==> config.mk <==
export PLATFORM = ihp-sg13g2
export DESIGN_NAME = bus_access_sequencer
export DESIGN_NICKNAME = d
export VERILOG_FILES = /design/src/rtl/bus_access_sequencer.sv
export SDC_FILE = /design/constraint.sdc
export NUM_CORES = 1
export LEC_CHECK = 0
export BUFFER_PORTS_ARGS = -buffer_cell sg13g2_buf_4
export CORE_MARGIN = 20
export CORE_UTILIZATION = 45
export DETAILED_ROUTE_END_ITERATION = 8
export PLACE_DENSITY = 0.8
export RECOVER_POWER = 100
export SLEW_MARGIN = 10
export SYNTH_ARGS = -nofsm -noshare
export SYNTH_HDL_FRONTEND = slang
export SYNTH_SLANG_ARGS = --single-unit
==> constraint.sdc <==
create_clock -name CLK -period 3.4 [get_ports CLK]
set_input_delay 1.02 -clock CLK [delete_from_list [all_inputs] [get_ports CLK]]
set_output_delay 1.02 -clock CLK [all_outputs]
set_load 0.02 [all_outputs]
==> src/rtl/bus_access_sequencer.sv <==
// bus_access_sequencer
// Takes one read/write command at a time from a command master, drives the
// module address to the one-hot decoder, strobes the bus once the decoder
// has had a cycle to settle, waits for the addressed module's acknowledge
// (or a bounded timeout) and hands a single response back to the master.
//
// Handshake semantics (both the command and the response channel):
// a transfer happens on a rising CLK edge where VALID and READY are both 1.
// The producer holds VALID and its payload stable until that edge; the
// consumer may raise or lower READY freely. READY from the consumer is
// ignored while VALID is low.
module bus_access_sequencer #(
    parameter int DATA_W  = 8,
    parameter int TIMEOUT = 15
) (
    input  logic                  CLK,
    input  logic                  RST,
    input  logic                  CMD_VALID,
    output logic                  CMD_READY,
    input  logic [2:0]            CMD_ADDR,
    input  logic                  CMD_WRITE,
    input  logic [DATA_W-1:0]     CMD_WDATA,
    output logic [2:0]            ADDR,
    output logic                  BUS_EN,
    output logic                  BUS_WE,
    output logic [DATA_W-1:0]     BUS_WDATA,
    input  logic [7:0]            BUS_ACK,
    input  logic [8*DATA_W-1:0]   BUS_RDATA,
    output logic                  RSP_VALID,
    input  logic                  RSP_READY,
    output logic [DATA_W-1:0]     RSP_RDATA,
    output logic                  RSP_ERR,
    output logic [1:0]            DBG_STATE
);

    // The counter only ever needs to reach TIMEOUT-1: the cycle that would
    // take it to TIMEOUT is the one that reports the timeout instead.
    localparam int              CNT_W    = $clog2(TIMEOUT + 1);
    localparam logic [CNT_W-1:0] CNT_LAST = CNT_W'(TIMEOUT - 1);
    localparam logic [CNT_W-1:0] CNT_ONE  = CNT_W'(1);

    typedef enum logic [1:0] {
        ST_IDLE   = 2'd0,
        ST_SETUP  = 2'd1,
        ST_ACCESS = 2'd2,
        ST_RESP   = 2'd3
    } state_t;

    state_t              state_q;
    logic [CNT_W-1:0]    cnt_q;
    logic                cmd_ready_q;
    logic [2:0]          addr_q;
    logic                bus_en_q;
    logic                bus_we_q;
    logic [DATA_W-1:0]   bus_wdata_q;
    logic                rsp_valid_q;
    logic [DATA_W-1:0]   rsp_rdata_q;
    logic                rsp_err_q;

    // Acknowledge and read data of the currently addressed module only;
    // every other module's ack is irrelevant to this transaction.
    logic                sel_ack;
    logic [DATA_W-1:0]   sel_rdata;

    assign sel_ack   = BUS_ACK[addr_q];
    assign sel_rdata = BUS_RDATA[addr_q*DATA_W +: DATA_W];

    // Transaction FSM; every output comes straight from a register here.
    always_ff @(posedge CLK) begin
        if (RST) begin
            state_q     <= ST_IDLE;
            cnt_q       <= '0;
            cmd_ready_q <= 1'b0;
            addr_q      <= '0;
            bus_en_q    <= 1'b0;
            bus_we_q    <= 1'b0;
            bus_wdata_q <= '0;
            rsp_valid_q <= 1'b0;
            rsp_rdata_q <= '0;
            rsp_err_q   <= 1'b0;
        end else begin
            case (state_q)
                ST_IDLE: begin
                    if (cmd_ready_q && CMD_VALID) begin
                        addr_q      <= CMD_ADDR;
                        bus_we_q    <= CMD_WRITE;
                        bus_wdata_q <= CMD_WRITE ? CMD_WDATA : '0;
                        cmd_ready_q <= 1'b0;
                        state_q     <= ST_SETUP;
                    end else begin
                        // First idle edge after reset or a response raises READY.
                        cmd_ready_q <= 1'b1;
                    end
                end

                ST_SETUP: begin
                    // ADDR has been stable for one cycle; the decoder output is
                    // settled, so the strobe may now qualify it.
                    bus_en_q <= 1'b1;
                    cnt_q    <= '0;
                    state_q  <= ST_ACCESS;
                end

                ST_ACCESS: begin
                    if (sel_ack) begin
                        rsp_rdata_q <= bus_we_q ? '0 : sel_rdata;
                        rsp_err_q   <= 1'b0;
                        rsp_valid_q <= 1'b1;
                        bus_en_q    <= 1'b0;
                        bus_we_q    <= 1'b0;
                        state_q     <= ST_RESP;
                    end else if (cnt_q == CNT_LAST) begin
                        // Last permitted cycle ended without an ack.
                        rsp_rdata_q <= '0;
                        rsp_err_q   <= 1'b1;
                        rsp_valid_q <= 1'b1;
                        bus_en_q    <= 1'b0;
                        bus_we_q    <= 1'b0;
                        state_q     <= ST_RESP;
                    end else begin
                        cnt_q <= cnt_q + CNT_ONE;
                    end
                end

                ST_RESP: begin
                    if (RSP_READY) begin
                        rsp_valid_q <= 1'b0;
                        cmd_ready_q <= 1'b1;
                        state_q     <= ST_IDLE;
                    end
                end

                default: begin
                    state_q <= ST_IDLE;
                end
            endcase
        end
    end

    assign CMD_READY = cmd_ready_q;
    assign ADDR      = addr_q;
    assign BUS_EN    = bus_en_q;
    assign BUS_WE    = bus_we_q;
    assign BUS_WDATA = bus_wdata_q;
    assign RSP_VALID = rsp_valid_q;
    assign RSP_RDATA = rsp_rdata_q;
    assign RSP_ERR   = rsp_err_q;
    assign DBG_STATE = state_q;

endmodule

# After elaboration in Yosys (flattened, before gate mapping)
# Index checks and enable logic that the tools add are counted.
[word_totals] mem_count=0 romBits=0 latchBits=0 elab_cells=64 output_inout_bits=26 ram_bits=0 ff_bits=30
[op_classes] n_addsub=1 n_mul=0 n_reduce_logical=15 muxes=27 bitwise_logic=0 shifts=1 eq_ne=9 order_cmp=1 div=0
[ops] operator="64-bit by 7-bit indexed part select with 8-bit output" n=1
[ops] operator="8-bit 2-to-1 mux" n=4
[ops] operator="3-bit AND reduction" n=4
[ops] operator="1-bit 2-to-1 mux" n=10
[ops] operator="2-bit nonzero test" n=5
[ops] operator="2-bit 2-to-1 mux" n=4
[ops] operator="4-bit 2-to-1 mux" n=2
[ops] operator="2-bit != test, second input constant" n=4
[ops] operator="1-bit one-hot mux with 2 select lines" n=4
[ops] operator="2-bit one-hot mux with 4 select lines" n=1
[ops] operator="4-bit one-hot mux with 2 select lines" n=1
[ops] operator="2-bit AND reduction" n=4
[ops] operator="4-bit by 1-bit adder with 4-bit output, second input constant" n=1
[ops] operator="2-bit == test, second input constant" n=2
[ops] operator="4-bit == test, second input constant" n=1
[ops] operator="3-bit by 4-bit < comparator with 1-bit output, second input constant" n=1
[ops] operator="1-bit binary-select mux with 3-bit select" n=1
[ops] operator="3-bit != test, second input constant" n=1
[ops] operator="2-bit by 1-bit == test with 1-bit output, second input constant" n=1
[ops] operator="2-bit logical NOT" n=1
[ops] operator="1-bit logical AND" n=1

# Logic depth before layout (Yosys ltp)
[logic_depth] word_depth=4 mapped_depth=7

# Least setup slack after synthesis
# Ideal clock, no wire load.
[synth_path] path_type="input-to-reg" start="in BUS_ACK[1]" end="reg cnt_q[1]" stages=6 slack_ps=1579 path_buffers=1 required_ps=3276 arrival_ps=1697 path_cell_list="mux2_1 -> or3_1 -> and4_1 -> buf_4 -> and4_1 -> or4_1"
[synth_via] elab_chain_cells=4
[synth_lines] item="from (decl)" line="27" rtl="input logic [7:0] BUS_ACK,"
[synth_lines] item="1-bit binary-select mux with 3-bit select" line="65" rtl="assign sel_ack = BUS_ACK[addr_q];"
[synth_lines] item="1-bit 2-to-1 mux (not written as such)" line="65"
[synth_lines] item="2-bit != test (no source line)"
[synth_lines] item="3-bit AND reduction (no source line)"
[synth_lines] item="to (signal assigned)" line="121" rtl="cnt_q <= cnt_q + CNT_ONE;"
[synth_lines] item="to (decl)" line="50" rtl="logic [CNT_W-1:0] cnt_q;"
# No other way between the ends. The select of a mux whose other input is x is not followed.
# A chain may end at the register's enable or synchronous reset.

# Worst setup path in the final report
[layout_path] start="in BUS_ACK[0]" end="reg rsp_rdata_q[6], in the netlist RSP_RDATA[6]"
[layout_via] elab_chain_cells=4 word_cells_on_any_way=5 cone_classes="3 x mux; 2 x reduce/logical"
[layout_lines] item="1-bit binary-select mux with 3-bit select *" line="65"
[layout_lines] item="1-bit 2-to-1 mux (not written as such) *" line="65"
[layout_lines] item="2-bit nonzero test (no source line)"
[layout_lines] item="2-bit AND reduction (no source line)"
[layout_lines] item="to (signal assigned)" line="106" rtl="rsp_rdata_q <= bus_we_q ? '0 : sel_rdata;"
[layout_lines] item="to (decl)" line="57" rtl="logic [DATA_W-1:0] rsp_rdata_q;"
# Mark *: on every way between the ends. The rest lies on a longest branch, timed or not. The select of a mux whose other input is x is not followed.

==> results.sh <==
export IMPL_synth_compound_area_share_pct=13.1
export IMPL_synth_xor_area_share_pct=0
export IMPL_max_slew_margin_pct=85.8
export IMPL_ys_ff_latch=30
export IMPL_seq_area_sq_um=1470
export IMPL_rows=23
export IMPL_die_w_um=131
export IMPL_synth_mux_area_share_pct=17.4
export IMPL_rsz0062_at_grt="no"
export IMPL_p_leak_uw=0.185
export IMPL_nets=469
export IMPL_crit_arrival_ns=2.09
export IMPL_p_comb_share_pct=21.1
export IMPL_fin_crit_ns=2.01
export IMPL_worstPathRequired_ns=3.49
export IMPL_grt_util_all_layers_pct=8.50
export IMPL_drv_cap=0
export IMPL_io_pins=114
export IMPL_fin_area_sq_um=5460
export IMPL_place_hpwl_um=8920
export IMPL_setup_viol=0
export IMPL_cts_tree="done"
export IMPL_nFillCells=406
export IMPL_taps=0
export IMPL_grt_pass1_wl_um=16000
export IMPL_clock_latency_ns=0.22
export IMPL_synth_comb_area_leader="simple AND/OR/NAND/NOR gates"
export IMPL_status="finished clean"
export IMPL_switchingPower_uw=182
export IMPL_routed_wl_um=10400
export IMPL_routed_via_density=5.49
export IMPL_wire_per_inst_um=27.3
export IMPL_finalWeightedCongestion=0.568
export IMPL_hold_slack_ns=0.294
export IMPL_clkTransAtPathRegs_ns=0.04
export IMPL_post_route_period_util_pct=59.1
export IMPL_numCtsBuffers=9
export IMPL_critPathKind="in2reg"
export IMPL_cts_buffer_depth=2
export IMPL_n_antenna_cell=0
export IMPL_switching_share_pct=20.5
export IMPL_fp_dieH_um=131
export IMPL_drt_initial_drc_count=52
export IMPL_synthDistinctLibCells=25
export IMPL_yosys_warnings=1
export IMPL_yosys_area_share_simple_pct=23.5
export IMPL_dieArea_sq_um=17100
export IMPL_placed_cell_area_sq_um=5510
export IMPL_cts_htree_levels=3
export IMPL_initial_utilization_pct=47.2
export IMPL_power_frac_seq_pct=58.0
export IMPL_worstMarginPinSlew_ns=0.357
export IMPL_cts_setup_buffers=0
export IMPL_antenna_found_initial=0
export IMPL_area_delta_synth_final_pct=46.8
export IMPL_fin_skew_ns=0.00524
export IMPL_drive_gt1_share_pct=24.4
export IMPL_fanout_violations=0
export IMPL_grt_max_degree=9
export IMPL_synth_area_leaders="dfrbpq_1 (39%), mux4_1 (16%), a21oi_1 (9.3%)"
export IMPL_critPathLaunchType="input pin"
export IMPL_synth_top_area_share_pct=39.5
export IMPL_pwr_share_clk_pct=20.9
export IMPL_placed_cells=370
export IMPL_p_int_uw=705
export IMPL_hold_viol_final=0
export IMPL_ctsHoldBuffers=0
export IMPL_fp_coreArea_sq_um=7890
export IMPL_synth_top_cell_by_area="dfrbpq_1"
export IMPL_clock_sinks=30
export IMPL_hp_class="reg2reg"
export IMPL_ant_nets=0
export IMPL_post_cts_resize_count=0
export IMPL_firstDrtPassIters=4
export IMPL_worstPathMaxFanout=8
export IMPL_drv_slew=0
export IMPL_finalNonFillerCells=381
export IMPL_drcViolationCount=0
export IMPL_num_vias=2092
export IMPL_synth_seq_area_share_pct=39.5
export IMPL_portBuffers=113
export IMPL_grt_overflow_total=0
export IMPL_fmax_ghz=0.498
export IMPL_synth_avg_cell_area_sq_um=16.5
export IMPL_multi_input_area_sq_um=2000
export IMPL_fin_setup_tns_ns=0
export IMPL_synth_area_sq_um=3720
export IMPL_powerDensity_nw_per_um2=162
export IMPL_root_buffer="buf_4"
export IMPL_grt_pass1_vias=2267
export IMPL_syn_inst=226
export IMPL_vdd_drop_max_mv=1.53
export IMPL_endpoint_kind="register"
## final timing paths
path | from | endpoint | slack (ns) | cells past startpoint
min reg2reg | BUS_WDATA[3]$_SDFFE_PP0P_ | BUS_WDATA[3]$_SDFFE_PP0P_ | 0.29 | 2
max | BUS_ACK[0] | RSP_RDATA[6]$_SDFFE_PP0P_ | 1.39 | 6
max reg2reg | ADDR[2]$_SDFFE_PP0P_ | RSP_RDATA[6]$_SDFFE_PP0P_ | 1.86 | 6
min | BUS_WDATA[3]$_SDFFE_PP0P_ | BUS_WDATA[3]$_SDFFE_PP0P_ | 0.29 | 2
## synth_stat cells
master	count
a21oi_1	38
a221oi_1	1
and2_1	2
and3_1	1
and4_1	4
buf_1	9
buf_2	3
buf_4	3
buf_8	3
dfrbpq_1	30
inv_1	6
mux2_1	2
mux4_1	16
nand2_1	33
nand2b_1	2
nand3_1	10
nand4_1	7
nor2_1	22
nor2b_1	8
nor3_1	4
nor4_1	1
o21ai_1	14
or3_1	4
or4_1	2
tiehi	1
## power by group through the flow
stage / clock network [uW] / logic [uW] / registers [uW]
global route: 202 / 204 / 516
CTS: 189 / 200 / 516
floorplan: 0 / 95.1 / 529
detailed placement: 0 / 199 / 521
finish: 185 / 187 / 515
global placement: 0 / 196 / 521
## sequential cells by signal, summed over array words and instances, names as in the netlist
name	count
cnt_q	4
RSP_VALID	1
RSP_RDATA	8
BUS_EN	1
BUS_WE	1
ADDR	3
BUS_WDATA	8
RSP_ERR	1
CMD_READY	1
DBG_STATE	2
## worst max-delay path, cell delays in order
cell,delay (ns)
dlygate4sd2_1,0.17
mux2_1,0.09
or3_1,0.09
nand4_1,0.26
or4_1,0.34
o21ai_1,0.13
## area by class of cell
type                            instances  share of cell area, %
Clock inverter                          2                  0.199
Inverter                                6                  0.598
Clock buffer                            9                   2.39
Multi-Input combinational cell        171                   36.7
Sequential cell                        30                   26.9
Timing Repair Buffer                  133                   29.2
Tie cell                               30                   3.99
## metal layers
metal	vias to the layer above	wire, um	global-route usage, %
Metal3	20	3970	11.6
Metal1	1133	-	-
Metal4	0	108	0
Metal5	-	0	0
Metal2	939	6320	24.0
## through the flow
| step | util, % | power, uW | setup WS [ns] |
|---|---|---|---|
| 6_report | 69.3 | 887 | 1.39 |
| 5_1_grt | 69.3 | 922 | 1.36 |
| 4_1_cts | 71.7 | 905 | 1.51 |
| 3_5_place_dp | 69.9 | 720 | 1.28 |
| 3_3_place_gp | 69.9 | 716 | 1.33 |
| 2_1_floorplan | - | 624 | 1.58 |
## cell families after synthesis
kind of cell    Yosys count
flops                    30
other cells               1
mux                      18
simple gates            100
buf+inv                  24
compound gates           53
## layout by cell type, fill, tap and decap left out
cell	count
nand2_1	33
a21oi_1	38
buf_4	93
nor2b_1	8
or3_1	4
and4_1	4
nor4_1	1
and3_1	1
nor3_1	4
nand2b_1	2
o21ai_1	14
buf_1	46
mux4_1	16
inv_1	8
and2_1	2
mux2_1	2
nand4_1	7
dfrbpq_1	30
nand3_1	10
dlygate4sd2_1	3
nor2_1	22
a221oi_1	1
tiehi	30
or4_1	2
(Power assumes the default switching activity.)
